File: src/rtl/mem_arbiter.sv
// mem_arbiter: shares one memory port between fetch and data access.
// Data wins ties; a wait counter forces a fetch after MAX_WAIT data grants.
module mem_arbiter #(
  parameter int AW       = 32,
  parameter int DW       = 32,
  parameter int MAX_WAIT = 3
) (
  input  logic          clk,
  input  logic          rst,
  input  logic          if_req,
  input  logic [AW-1:0] if_addr,
  output logic          if_gnt,
  output logic [DW-1:0] if_rdata,
  output logic          if_valid,
  input  logic          dm_req,
  input  logic          dm_we,
  input  logic [AW-1:0] dm_addr,
  input  logic [DW-1:0] dm_wdata,
  output logic          dm_gnt,
  output logic [DW-1:0] dm_rdata,
  output logic          dm_valid,
  output logic          mem_req,
  output logic          mem_we,
  output logic [AW-1:0] mem_addr,
  output logic [DW-1:0] mem_wdata,
  input  logic [DW-1:0] mem_rdata,
  input  logic          mem_ack
);

  typedef enum logic [1:0] {
    IDLE,
    BUSY_IF,
    BUSY_DM
  } state_t;

  localparam logic [3:0] WAIT_MAX = 4'(MAX_WAIT);

  state_t        state_q;
  state_t        state_d;
  logic [3:0]    wait_q;
  logic [3:0]    wait_d;
  logic          pick_dm;
  logic          pick_if;

  logic          mem_req_d;
  logic          mem_we_d;
  logic [AW-1:0] mem_addr_d;
  logic [DW-1:0] mem_wdata_d;
  logic          if_gnt_d;
  logic          dm_gnt_d;
  logic          if_valid_d;
  logic          dm_valid_d;
  logic [DW-1:0] if_rdata_d;
  logic [DW-1:0] dm_rdata_d;

  // Fetch only overrides data once the wait budget is used up.
  assign pick_dm = dm_req && !(if_req && (wait_q == WAIT_MAX));
  assign pick_if = if_req && !pick_dm;

  always_ff @(posedge clk or negedge rst) begin
    if (!rst) begin
      state_q   <= IDLE;
      wait_q    <= '0;
      mem_req   <= 1'b0;
      mem_we    <= 1'b0;
      mem_addr  <= '0;
      mem_wdata <= '0;
      if_gnt    <= 1'b0;
      dm_gnt    <= 1'b0;
      if_valid  <= 1'b0;
      dm_valid  <= 1'b0;
      if_rdata  <= '0;
      dm_rdata  <= '0;
    end else begin
      state_q   <= state_d;
      wait_q    <= wait_d;
      mem_req   <= mem_req_d;
      mem_we    <= mem_we_d;
      mem_addr  <= mem_addr_d;
      mem_wdata <= mem_wdata_d;
      if_gnt    <= if_gnt_d;
      dm_gnt    <= dm_gnt_d;
      if_valid  <= if_valid_d;
      dm_valid  <= dm_valid_d;
      if_rdata  <= if_rdata_d;
      dm_rdata  <= dm_rdata_d;
    end
  end

  always_comb begin
    state_d     = state_q;
    wait_d      = wait_q;
    mem_req_d   = mem_req;
    mem_we_d    = mem_we;
    mem_addr_d  = mem_addr;
    mem_wdata_d = mem_wdata;
    if_gnt_d    = 1'b0;
    dm_gnt_d    = 1'b0;
    if_valid_d  = 1'b0;
    dm_valid_d  = 1'b0;
    if_rdata_d  = if_rdata;
    dm_rdata_d  = dm_rdata;

    unique case (state_q)
      IDLE: begin
        unique case (1'b1)
          pick_dm: begin
            state_d     = BUSY_DM;
            mem_req_d   = 1'b1;
            mem_we_d    = dm_we;
            mem_addr_d  = dm_addr;
            mem_wdata_d = dm_wdata;
            dm_gnt_d    = 1'b1;
            if (if_req && (wait_q != WAIT_MAX))
              wait_d = wait_q + 4'd1;
          end
          pick_if: begin
            state_d     = BUSY_IF;
            mem_req_d   = 1'b1;
            mem_we_d    = 1'b0;
            mem_addr_d  = if_addr;
            mem_wdata_d = '0;
            if_gnt_d    = 1'b1;
            wait_d      = '0;
          end
          default: ;
        endcase
      end
      BUSY_IF: begin
        if (mem_ack) begin
          state_d    = IDLE;
          mem_req_d  = 1'b0;
          mem_we_d   = 1'b0;
          if_rdata_d = mem_rdata;
          if_valid_d = 1'b1;
        end
      end
      BUSY_DM: begin
        if (mem_ack) begin
          state_d    = IDLE;
          mem_req_d  = 1'b0;
          mem_we_d   = 1'b0;
          dm_rdata_d = mem_rdata;
          dm_valid_d = 1'b1;
        end
      end
      default: state_d = IDLE;
    endcase
  end

endmodule

File: config.mk
export PLATFORM = ihp-sg13g2
export DESIGN_NAME = mem_arbiter
export DESIGN_NICKNAME = d
export VERILOG_FILES = /design/src/rtl/mem_arbiter.sv
export SDC_FILE = /design/constraint.sdc
export NUM_CORES = 1
export LEC_CHECK = 0
export BUFFER_PORTS_ARGS = -buffer_cell sg13g2_buf_2
export CAP_MARGIN = 20
export CORE_MARGIN = 20
export CORE_UTILIZATION = 49
export CTS_CLUSTER_DIAMETER = 80
export DETAILED_ROUTE_END_ITERATION = 8
export PLACE_DENSITY = 0.77
export SLEW_MARGIN = 15
export SYNTH_ARGS = -nofsm -noshare
export SYNTH_HDL_FRONTEND = slang
export SYNTH_SLANG_ARGS = --single-unit
File: constraint.sdc
create_clock -name clk -period 1.22 [get_ports clk]
set_clock_uncertainty 0.05 [all_clocks]
set_input_delay 0 -clock clk [delete_from_list [all_inputs] [get_ports clk]]
set_output_delay 0 -clock clk [all_outputs]
set_load 0.005 [all_outputs]
* Word level (Yosys, flattened, before mapping)
Cells that the tools add are included.
** Word-level totals
- Register bits :: 140
** Operators by class
- Add/subtract/negate cells :: 1
- Eq/ne operators :: 8
- Muxes and demuxes :: 19
- Reduce and logical (&&, ||, !) cells :: 18
** Operator list (count)
- $pmux W32 S2 :: 2
- $mux W1 :: 9
- $reduce_and A3 Y1 :: 3
- $pmux W2 S2 :: 2
- $pmux W4 S2 :: 1
- $reduce_and A2 Y1 :: 4
- $pmux W1 S2 :: 3
- $add A4 B1 Y4 const B :: 1
- $eq A4 B2 Y1 const B :: 1
- $logic_and A1 B1 Y1 :: 4
- $mux W4 :: 1
- $ne A2 B1 Y1 const B :: 2
- $ne A4 B2 Y1 const B :: 1
- $reduce_bool A2 Y1 :: 2
- $reduce_or A2 Y1 :: 2
- $ne A3 B3 Y1 const B :: 1
- $eq A2 B1 Y1 const B :: 1
- $eq A2 B2 Y1 const B :: 1
- $logic_not A1 Y1 :: 2
- $logic_not A2 Y1 :: 1
- $mux W2 :: 1
- $ne A2 B2 Y1 const B :: 1

* Longest topological paths before layout
Gate-level depths: netlist (run 1).
- Depth after elaboration :: 9
- Depth in mapped cells :: 7
- Mapped depth without buffers :: 4

* Least setup slack after synthesis (run 1)
Ideal clock, no wire load.
- Path kind :: reg-to-reg
- Start point :: register wait_q[0]
- End point :: register mem_wdata[10]
- Setup time :: 0.121 ns
- Arrival time :: 0.853 ns
- Path slack :: 0.196 ns
- Cell stages (with the launch flop) :: 8
- Path buffers :: 3
- Cells stage by stage :: dfrbpq_1 -> buf_8 -> nand3b_1 -> o21ai_1 -> or2_1 -> buf_8 -> buf_16 -> o21ai_1
** On the way
- Longest elaborated chain between the ends :: 8
- Elaborated cells between the ends (all ways) :: 9
** Ends and longest elaborated chain
- start: declaration :: RTL line 40 : logic [3:0] wait_q;
- start signal: assignment :: RTL line 76 : wait_q <= wait_d;
- $eq A4 B2 Y1 * :: RTL line 57 : assign pick_dm = dm_req && !(if_req && (wait_q == WAIT_MAX));
- $logic_and A1 B1 Y1 * :: RTL line 57
- $logic_not A1 Y1 * :: RTL line 57
- $logic_and A1 B1 Y1 * :: RTL line 57
- $logic_not A1 Y1 :: RTL line 58 : assign pick_if = if_req && !pick_dm;
- $logic_and A1 B1 Y1 :: RTL line 58
- $reduce_bool A2 Y1 (no source line)
- $reduce_and A2 Y1 (no source line)
- end signal: assignment :: RTL line 80 : mem_wdata <= mem_wdata_d;
- end: declaration :: RTL line 25 : output logic [DW-1:0] mem_wdata,
Mark *: on every way between the ends. The rest lies on a longest branch, timed or not.
A chain may end at the register's enable or synchronous reset.

* Worst setup path in the final report (run 1)
- Start point :: register wait_q[1]
- End point :: register mem_addr[23]
** On the way
- Longest elaborated chain between the ends :: 8
- Elaborated cells between the ends (all ways) :: 9
** Ends and longest elaborated chain
- $eq A4 B2 Y1 * :: RTL line 57
- $logic_and A1 B1 Y1 * :: RTL line 57
- $logic_not A1 Y1 * :: RTL line 57
- $logic_and A1 B1 Y1 * :: RTL line 57
- $logic_not A1 Y1 :: RTL line 58
- $logic_and A1 B1 Y1 :: RTL line 58
- $reduce_bool A2 Y1 (no source line)
- $reduce_and A2 Y1 (no source line)
- end signal: assignment :: RTL line 79 : mem_addr <= mem_addr_d;
- end: declaration :: RTL line 24 : output logic [AW-1:0] mem_addr,
Marks and branches as above.

==> results of run 1 <==
## worst register-to-register path, stage by stage (launching register included)
cell             delay (ps)
sg13g2_dfrbpq_1         210
sg13g2_nand3b_1         150
sg13g2_or2_2            210
sg13g2_buf_4            120
sg13g2_buf_1            110
sg13g2_a21oi_1          120
sg13g2_a221oi_1         100
## per-layer routing
metal   wire [um]  up-vias
Metal1          -     2924
Metal2      19100     3132
Metal3      15000      435
Metal4       3180        2
Metal5          8        -
## path summary, 6_finish.rpt
path                                  to  slack [ps]
min reg2reg                 mem_wdata[8]         230
max                         mem_addr[23]          20
max reg2reg                 mem_addr[23]          20
min                        mem_wdata[16]         140
max in group asynchronous   dm_rdata[23]         400
min in group asynchronous   mem_addr[11]         260
## where the power goes
| group | internal [W] | total, W | switching (W) |
|---|---|---|---|
| Clock | 0.00391 | 0.00568 | 0.00177 |
| Sequential | 0.00889 | 0.00974 | 0.000858 |
| Combinational | 0.00235 | 0.00439 | 0.00204 |
| Total | 0.0152 | 0.0198 | 0.00466 |
## per-stage QoR
stage	TNS [ps]	power [W]	instance area, um2	hold slack, ps	setup WS, ps
2_1_floorplan	0	0.0111	10900	47.0	196
3_3_place_gp	0	0.0133	13600	125	102
3_5_place_dp	0	0.0135	13600	126	26.7
4_1_cts	0	0.0195	17400	123	20.1
5_1_grt	-122	0.0205	17400	123	-23.6
6_report	0	0.0198	17400	144	24.0
## synthesized netlist by cell type, types with 4 or more instances
cell type        instances
sg13g2_dfrbpq_1        140
sg13g2_buf_2            16
sg13g2_nor2_1           35
sg13g2_buf_4             4
sg13g2_o21ai_1          43
sg13g2_buf_1            18
sg13g2_nand2b_1          4
sg13g2_mux2_1           64
sg13g2_nor3_1           32
sg13g2_inv_1            39
sg13g2_nand2_1          37
sg13g2_a21oi_1          34
sg13g2_a221oi_1         32
## kinds of logic (layout without fill, tap and decap cells)
| family | after synthesis | count (layout) | synth area share (%) |
|---|---|---|---|
| mux | 65 | 65 | 10.8 |
| compound gates | 110 | 110 | 10.8 |
| buf+inv | 83 | 594 | 6.74 |
| flops | 140 | 140 | 62.8 |
| simple gates | 120 | 120 | 8.87 |
## timing repair
| item | in CTS | in global routing |
|---|---|---|
| setup endpoints to repair | 0 | 42 |
| hold buffers | 133 | 0 |
| hold endpoints to repair | 142 | 0 |
| gates resized for setup | 0 | 11 |
| setup buffers | 0 | 6 |
## flip-flops by register name (all words and copies together), names as in the netlist, 2 cells and up
name,count
mem_wdata,32
state_q,2
if_rdata,32
dm_rdata,32
wait_q,4
mem_addr,32
## area by class of cell
type / count / area [um2] / share of cell area (%)
inverters: 40 / 220 / 1.26
multi-input cells: 295 / 3340 / 19.1
clock inverters: 12 / 65.3 / 0.374
flip-flops and latches: 140 / 6860 / 39.3
repair buffers: 493 / 5460 / 31.3
clock buffers: 49 / 1500 / 8.62
==> results.md, run 1 <==
- Final clock period utilization by the worst path: 98.0%
- Number of global-route vias before repair: 6568
- Routed wire length per instance: 36.2 um
- Maximum count of clock buffers along a single path: 3
- Number of standard cells after synthesis: 518
- Total routing usage reported by global routing: 13.6%
- Post-detailed-route via-to-cell ratio: 6.31
- Total vias in the final route: 6493
- Sequential area share after synthesis: 62.8%
- Final slew viol count: 0
- Element type at the critical path end: flop
- Required time at the endpoint of the critical path: 1400 ps
- FF-to-FF Start: wait_q[1]
- Lkg Pwr: 456 nW
- Global-route track usage on Metal4: 2.26%
- Kind of cell adding the most delay to the critical path: simple AND/OR/NAND/NOR gates
- DIE HEIGHT: 189 um
- Post-synthesis register bit count: 140
- Insertion delay to the later sink of the worst-skew pair: 360 ps
- Filler cells: 658
- Setup Viol. Count Final: 0
- Detailed-route wire length: 37300 um
- Reg clk slew, reported paths: 30 ps
- Worst setup path start: wait_q[1]
- Worst Tran Pin Value: 288 ps
- Commonest cells after routing, fill and taps aside: 277 x sg13g2_buf_2, 140 x sg13g2_dfrbpq_1, 133 x sg13g2_dlygate4sd3_1
- Metal3 usage: 19.3%
- Yosys warning count: 1
- Number of sinks handled by clock tree synthesis: 140
- Stages on the worst setup path: 6
- Cells on Worst Hold Path: 4
- Post-detail-place hpwl: 22200 um
- Starting DRT DRC Count: 634
- PortBufs: 267
- Unrepaired setup endpoints after global routing: true
- Routing usage on Metal2: 35.2%
- Drt first pass iters: 5
- Well-Tap Cells: 0
- Type of the worst min-delay path: primary input to flop
- Cell with the largest stage delay on the worst path: sg13g2_dfrbpq_1
- Most frequent standard cell in the layout excluding fill and tap cells: sg13g2_buf_2
- List of cells traversed by the critical path: nand3b_1 > or2_2 > buf_4 > buf_1 > a21oi_1 > a221oi_1
- Area of the die: 0.0358 mm2
- Number of max-fanout violations in the final report: 1
- Top_reg_cell synth: sg13g2_dfrbpq_1
- Largest net degree at the start of global routing: 17
- Initial core utilization: 51.1%
- Post-route antenna net violation count: 0
- Cell at the root of the clock tree: sg13g2_buf_8
- Length in cells of the worst reg-to-reg path: 6
- Top cell type by total area after synthesis: sg13g2_dfrbpq_1
- Max-Slew Margin vs Limit: 88.5%
- Total congestion overflow: 0
- Clock tree from TritonCTS: built
- Syn Area/Cell: 21.1 um2
- Ratio of total power to cell area: 1140 mW/mm2
- Count of non-filler cells in the finished layout: 1029
- Final count of hold timing violations: 0
- Placer congestion estimate: 0.644
- Post-synth net total: 652
- Final Net Count: 1153
- Share of final-layout standard cells stronger than drive strength 1: 34.0%
- Status: finished with violations
- Antenna Cells: 0
- Type of the worst setup path: flop to flop
- Clock H-tree levels: 5
- Layout overhead on the synthesized area: 59.7%
- Synth top area share: 62.8%
- Critical Path Start Type: flop
- Maximum clock rate: 836 MHz
- Final min period: 1200 ps
- Worst vdd rail ir drop: 0.0183 V
- Worst path buffer plus inverter count: 2
- Maxcap violations: 0
- Antenna violations before repair: 0
- Placed cell count: 829
- Hold path start: dm_wdata[16]
- Violations in the final reports: fanout limit
- Number of standard-cell rows in the floorplan: 38
- Post-synth cell types: 24
- Core utilization of the finished layout: 81.6%
- Global-route wire length before repair: 54400 um
- Critical Path Fanout Max: 7
- CP peak stage delay: 210 ps
- Number of remaining DRC errors: 0
- Critical path data arrival time: 1370 ps
- Number of buffers inserted during clock tree synthesis: 49
- X dimension of the die: 189 um
- Busiest layer in global routing: Metal2
- Floorplan Core Area: 0.0214 mm2
- Biggest area contributors in the synthesized netlist: sg13g2_dfrbpq_1 63%, sg13g2_mux2_1 11%, sg13g2_a221oi_1 4.3%, sg13g2_o21ai_1 3.6%, sg13g2_a21oi_1 2.8%
- Post-synth design cell area: 0.0109 mm2
- I/O pin cnt: 268
(Power assumes the default switching activity.)
==> run 2: changes to the inputs <==
--- a/config.mk
+++ b/config.mk
@@ -8,10 +8,11 @@
 export BUFFER_PORTS_ARGS = -buffer_cell sg13g2_buf_2
 export CAP_MARGIN = 20
 export CORE_MARGIN = 20
-export CORE_UTILIZATION = 49
+export CORE_UTILIZATION = 50
+export CTS_BUF_LIST = sg13g2_buf_2
 export CTS_CLUSTER_DIAMETER = 80
 export DETAILED_ROUTE_END_ITERATION = 8
-export PLACE_DENSITY = 0.77
+export PLACE_DENSITY = 0.79
 export SLEW_MARGIN = 15
 export SYNTH_ARGS = -nofsm -noshare
 export SYNTH_HDL_FRONTEND = slang
==> results.md, run 2 (synthesis results as in run 1) <==
- Status: finished with violations
- Violations in the final reports: fanout limit
- Total vias in the final route: 6406 (-1.3%)
- Unrepaired setup endpoints after global routing: true
- Most frequent standard cell in the layout excluding fill and tap cells: sg13g2_buf_2
- Setup Viol. Count Final: 0 (unchanged)
- Clock tree from TritonCTS: built
- Total congestion overflow: 0 (unchanged)
- Final Net Count: 1151 (-0.17%)
- Worst vdd rail ir drop: 0.0103 V (-44%)
- DIE HEIGHT: 188 um (-0.79%)
- Metal2 Routed Length: 18400 um (-3.5%)
- Starting DRT DRC Count: 484 (-24%)
- Element type at the critical path end: flop
- Floorplan Core Area: 0.0212 mm2 (-0.97%)
- Top Layer Used: Metal5
- Number of remaining DRC errors: 0 (unchanged)
- Lkg Pwr: 472 nW (+3.5%)
- Antenna violations before repair: 0 (unchanged)
- Number of sinks handled by clock tree synthesis: 140 (unchanged)
- Maximum count of clock buffers along a single path: 3 (unchanged)
- Final clock period utilization by the worst path: 97.9% (about the same)
- Routed wl Metal4: 3030 um (-4.6%)
- Setup TNS: 0 ps (unchanged)
- Initial core utilization: 51.6% (+0.50 points)
- Final worst hold slack: 82.0 ps (-61.6 ps)
- Antenna Cells: 0 (unchanged)
- Routed wire length per instance: 35.4 um (-2.4%)
- Count of non-filler cells in the finished layout: 1027 (-0.19%)
- X dimension of the die: 188 um (-0.79%)
- Number of max-fanout violations in the final report: 1 (unchanged)
- Cell at the root of the clock tree: sg13g2_buf_2
- Critical Path Start Type: flop
- Maxcap violations: 0 (unchanged)
- Well-Tap Cells: 0 (unchanged)
- PortBufs: 267 (unchanged)
- Worst setup margin: 25.2 ps (+1.17 ps)
- Placed cell count: 832 (+0.36%)
- Type of the worst setup path: flop to flop
- Commonest cells after routing, fill and taps aside: 344 x sg13g2_buf_2, 138 x sg13g2_dfrbpq_1, 133 x sg13g2_dlygate4sd3_1
- Number of buffers inserted during clock tree synthesis: 49 (unchanged)
- Final slew viol count: 0 (unchanged)
- Post-detail-place hpwl: 22500 um (+1.4%)
- R2R Setup Slk: 30 ps (about the same)
- Placer congestion estimate: 0.632 (-1.9%)
- Wire length on Metal3: 14800 um (-1.1%)
- Critical Path Fanout Max: 7 (unchanged)
- Largest net degree at the start of global routing: 17 (unchanged)
- Number of global-route vias before repair: 6483 (-1.3%)
- Required time at the endpoint of the critical path: 1450 ps (+50 ps)
- Layout overhead on the synthesized area: 49.6%
- Area of the die: 0.0353 mm2 (-1.6%)
- Post-detailed-route via-to-cell ratio: 6.24 (-1.1%)
- I/O pin cnt: 268 (unchanged)
- Insertion delay to the later sink of the worst-skew pair: 420 ps (+60 ps)
- Worst Tran Pin Value: 261 ps (-26.2 ps)
- Final min period: 1190 ps (-1.17 ps)
- Filler cells: 742 (+13%)
- Final count of hold timing violations: 0 (unchanged)
- Detailed-route wire length: 36300 um (-2.6%)
- Type of the worst min-delay path: primary input to flop
- Share of final-layout standard cells stronger than drive strength 1: 35.7% (+1.7 points)
- Drt first pass iters: 5 (unchanged)
- Reg clk slew, reported paths: 60 ps (+30 ps)
- Maximum clock rate: 837 MHz (about the same)
- Number of standard-cell rows in the floorplan: 38 (unchanged)
- Global-route wire length before repair: 52900 um (-2.8%)
- Total routing usage reported by global routing: 13.5% (-0.19 points)
- FF+latch area: 0.00686 mm2 (about the same)
- Critical path data arrival time: 1420 ps (+50 ps)
- Max-Slew Margin vs Limit: 89.6% (+1.0 points)
- Clock H-tree levels: 5 (unchanged)
- Ratio of total power to cell area: 983 mW/mm2 (-13%)
- Area of combinational cells with multiple inputs: 0.00336 mm2 (+0.60%)
- Post-route antenna net violation count: 0 (unchanged)
- Minimum setup slack after placement: 27.8 ps (+1.11 ps)
## run 2: cell count changes in the layout (fill, tap and decap cells not counted), sizes merged
cell / previous run / this run
buf: 409 / 407
## run 2: power by group
part | internal (W) | switching, W
combinational | 0.00232 | 0.00201
sequential | 0.00883 | 0.000833
clock | 0.000821 | 0.00125
total | 0.0120 | 0.00409
## run 2: timing repair
item | in CTS | in global routing
hold buffers | 133 | 0
gates resized for setup | 0 | 21
hold endpoints to repair | 162 | 0
setup buffers | 0 | 1
setup endpoints to repair | 0 | 45
## run 2: metrics by stage
stage | total power, W | util [%] | area (um2)
floorplan | 0.0111 | - | 10900
global placement | 0.0133 | 64.2 | 13600
detailed placement | 0.0135 | 64.2 | 13600
CTS | 0.0157 | 76.8 | 16300
global route | 0.0167 | 77.2 | 16300
finish | 0.0161 | 77.2 | 16300
## run 2: area by class of cell
class | count | area share, %
repair buffers | 491 | 33.0
inverters | 40 | 1.34
clock inverters | 12 | 0.400
clock buffers | 49 | 2.72
multi-input cells | 295 | 20.6
flip-flops and latches | 140 | 42.0
## run 2: worst paths after layout
| check | startpoint | endpoint | depth (start not counted) |
|---|---|---|---|
| min | dm_wdata[18] | mem_wdata[18] | 4 |
| min in group asynchronous | rst | mem_wdata[20] | 3 |
| min reg2reg | mem_wdata[6] | mem_wdata[6] | 2 |
| max reg2reg | wait_q[2] | mem_addr[25] | 6 |
| max in group asynchronous | rst | dm_rdata[30] | 4 |
| max | wait_q[2] | mem_addr[25] | 6 |
## run 2: metal layers
metal,GRT usage [%],up-vias
Metal1,-,2910
Metal3,19.1,386
Metal5,0,-
Metal2,34.9,3108
Metal4,1.96,2
## run 2: worst max-delay path: stages, from the launching register on
cell and delay [ps]:
sg13g2_dfrbpq_2 200, sg13g2_nand3b_1 140, sg13g2_or2_2 240, sg13g2_buf_2 120, sg13g2_buf_2 100, sg13g2_a21oi_1 100, sg13g2_a221oi_1 110
==> run 3: changes to the inputs <==
--- a/config.mk
+++ b/config.mk
@@ -8,11 +8,11 @@
 export BUFFER_PORTS_ARGS = -buffer_cell sg13g2_buf_2
 export CAP_MARGIN = 20
 export CORE_MARGIN = 20
-export CORE_UTILIZATION = 50
+export CORE_UTILIZATION = 45
 export CTS_BUF_LIST = sg13g2_buf_2
 export CTS_CLUSTER_DIAMETER = 80
 export DETAILED_ROUTE_END_ITERATION = 8
-export PLACE_DENSITY = 0.79
+export PLACE_DENSITY = 0.75
 export SLEW_MARGIN = 15
 export SYNTH_ARGS = -nofsm -noshare
 export SYNTH_HDL_FRONTEND = slang
==> constraint.sdc (replaced) <==
create_clock -name clk -period 1 [get_ports clk]
set_clock_uncertainty 0.05 [all_clocks]
set_input_delay 0 -clock clk [delete_from_list [all_inputs] [get_ports clk]]
set_output_delay 0 -clock clk [all_outputs]
set_load 0.005 [all_outputs]
==> results.md, run 3 (synthesis results as in run 1) <==
- Status: finished with violations
- Violations in the final reports: fanout limit, setup timing
- Busiest layer in global routing: Metal2
- Starting DRT DRC Count: 485 (+0.21%)
- Antenna Cells: 0 (unchanged)
- Design Power: 0.0200 W (+24%)
- FF+latch area: 0.00686 mm2 (about the same)
- Insertion delay to the later sink of the worst-skew pair: 420 ps (about the same)
- Number of standard-cell rows in the floorplan: 40 (+5.3%)
- Number of max-fanout violations in the final report: 1 (unchanged)
- Clock H-tree levels: 5 (unchanged)
- Detailed-route wire length: 35000 um (-3.5%)
- Final Net Count: 1178 (+2.3%)
- Number of buffers inserted during clock tree synthesis: 49 (unchanged)
- Lkg Pwr: 581 nW (+23%)
- Total congestion overflow: 0 (unchanged)
- Pint: 0.0151 W (+26%)
- Routed wire length per instance: 33.2 um (-6.0%)
- List of cells traversed by the critical path: nand2b_1 > or2_2 > buf_4 > buf_2 > a21oi_1 > a221oi_1
- Worst vdd rail ir drop: 0.0178 V (+73%)
- Clock power frac: 12.2% (-0.7 points)
- Area of the die: 0.0383 mm2 (+8.7%)
- Ratio of total power to cell area: 1160 mW/mm2 (+18%)
- Cell at the root of the clock tree: sg13g2_buf_2
- Layout overhead on the synthesized area: 57.8%
- Wire length on Metal3: 14500 um (-1.9%)
- Largest net degree at the start of global routing: 17 (unchanged)
- Number of global-route vias before repair: 6509 (+0.40%)
- Global-route track usage on Metal4: 2.17% (+0.21 points)
- Unrepaired setup endpoints after global routing: true
- Global-route wire length before repair: 50600 um (-4.3%)
- Worst Tran Pin Value: 235 ps (-26.8 ps)
- CP peak stage delay: 200 ps (-40 ps)
- X dimension of the die: 196 um (+4.3%)
- Commonest cells after routing, fill and taps aside: 334 x sg13g2_buf_2, 137 x sg13g2_dfrbpq_1, 133 x sg13g2_dlygate4sd3_1
- Area of combinational cells with multiple inputs: 0.00340 mm2 (+1.2%)
- Required time at the endpoint of the critical path: 1220 ps (-230 ps)
- Net switching power figure: 0.00488 W (+19%)
- Routing usage on Metal2: 29.3% (-5.6 points)
- Post-route antenna net violation count: 0 (unchanged)
- Metal2 Routed Length: 17700 um (-4.3%)
- I/O pin cnt: 268 (unchanged)
- Routed wl Metal4: 2810 um (-7.3%)
- Type of the worst setup path: flop to flop
- Max-Slew Margin vs Limit: 90.6% (+1.1 points)
- Maximum clock rate: 922 MHz (+10%)
- Floorplan Core Area: 0.0235 mm2 (+11%)
- Most frequent standard cell in the layout excluding fill and tap cells: sg13g2_buf_2
- Placer congestion estimate: 0.637 (+0.73%)
- Metal3 usage: 17.1% (-2.0 points)
- Non-Filler Cell Area, Final: 0.0172 mm2 (+5.5%)
- Total vias in the final route: 6297 (-1.7%)
- Post-detailed-route via-to-cell ratio: 5.97 (-4.2%)
- Critical path data arrival time: 1300 ps (-120 ps)
- Maximum count of clock buffers along a single path: 3 (unchanged)
- Cell with the largest stage delay on the worst path: sg13g2_dfrbpq_2
- Switching power as a share of total power: 24.4% (-1.0 points)
- Critical Path Fanout Max: 4 (-3)
- Portion of total power attributed to combinational logic: 29.0% (+2.1 points)
- Core utilization of the finished layout: 73.3% (-3.9 points)
- Final min period: 1080 ps (-111 ps)
- Critical Path Start Type: flop
- PortBufs: 267 (unchanged)
- Drt first pass iters: 5 (unchanged)
- Well-Tap Cells: 0 (unchanged)
- Final slew viol count: 0 (unchanged)
- Number of sinks handled by clock tree synthesis: 140 (unchanged)
- Number of remaining DRC errors: 0 (unchanged)
- Element type at the critical path end: flop
- Standard cell area after detailed placement: 0.0140 mm2 (+2.7%)
- Final count of hold timing violations: 0 (unchanged)
- Final clock period utilization by the worst path: 108% (+10 points)
- Maxcap violations: 0 (unchanged)
- DIE HEIGHT: 196 um (+4.3%)
- Type of the worst min-delay path: primary input to flop
- Reg clk slew, reported paths: 60 ps (about the same)
- Setup Viol. Count Final: 51 (+51)
- Clock tree from TritonCTS: built
- Filler cells: 888 (+20%)
- Share of final-layout standard cells stronger than drive strength 1: 38.1% (+2.4 points)
- Worst setup margin: -84.0 ps (-109 ps)
- Post-detail-place hpwl: 22500 um (+0.17%)
- Total routing usage reported by global routing: 11.7% (-1.7 points)
- Initial core utilization: 46.5% (-5.2 points)
- Antenna violations before repair: 0 (unchanged)
- Sequential fraction of design power: 58.8% (-1.3 points)
[run 3: cell count changes in the layout (fill, tap and decap cells not counted), moves of 3 or more]
cell	before	now
sg13g2_buf_4	5	12
sg13g2_buf_16	0	9
sg13g2_nand2_1	37	34
sg13g2_buf_1	55	59
sg13g2_buf_2	344	334
sg13g2_buf_8	3	20
sg13g2_a21oi_1	30	27
sg13g2_nand2_2	0	3
sg13g2_a21oi_2	5	8
[run 3: metal layers]
layer,part of all wire (%),vias to the layer above
Metal1,-,2968
Metal2,50,3006
Metal3,41,320
Metal4,8.0,3
Metal5,0.083,-
[run 3: timing repair]
action                                 4_1_cts  5_1_grt
gates cloned                                 0        0
setup endpoints to repair                  101      127
endpoints found under the hold margin      162        0
pin swaps                                    9       26
gates resized for setup                     19       45
hold buffers                               133        0
setup buffers                                3       14
[run 3: layout make-up]
class | instances | share of cell area [%]
timing repair buffer | 518 | 36.2
inverter | 40 | 1.30
sequential | 140 | 39.8
multi-input combinational | 295 | 19.7
clock inverter | 12 | 0.379
clock buffer | 49 | 2.58
[run 3: power by group through the flow]
stage | clock network (W) | registers (W) | logic, W
3_5_place_dp | 0 | 0.0118 | 0.00493
3_3_place_gp | 0 | 0.0117 | 0.00481
5_1_grt | 0.00270 | 0.0119 | 0.00625
4_1_cts | 0.00243 | 0.0117 | 0.00533
6_report | 0.00244 | 0.0117 | 0.00580
2_1_floorplan | 0 | 0.0116 | 0.00199
[run 3: path summary, 6_finish.rpt]
kind / from / endpoint / slack (ps) / depth (start not counted)
setup / recovery: wait_q[3] / mem_addr[28] / -80 / 6
hold / removal: dm_wdata[18] / mem_wdata[18] / 70 / 4
setup reg to reg: wait_q[3] / mem_addr[28] / -80 / 6
hold reg to reg: mem_wdata[2] / mem_wdata[2] / 240 / 2
max in group asynchronous: rst / mem_addr[5] / 260 / 5
min in group asynchronous: rst / dm_rdata[18] / 260 / 3
[run 3: metrics by stage]
| stage | std cells | setup slack [ps] | hold slack (ps) | TNS, ps |
|---|---|---|---|---|
| 3_5_place_dp | 844 | -94.5 | 130 | -2080 |
| 3_3_place_gp | 843 | -26.0 | 125 | -276 |
| 4_1_cts | 1041 | -60.6 | 39.0 | -2430 |
| 2_1_floorplan | 518 | -15.5 | 47.0 | -448 |
| 6_report | 1054 | -84.0 | 66.6 | -1600 |
| 5_1_grt | 1054 | -147 | 9.85 | -5280 |
[run 3: critical path, delay by kind of cell, from the launching register on]
kind                   cells  cell delay [ps]
buffers and inverters      2              200
DFF                        1              200
and+or+nand+nor            2              200
AOI/OAI and AO/OA          2              270
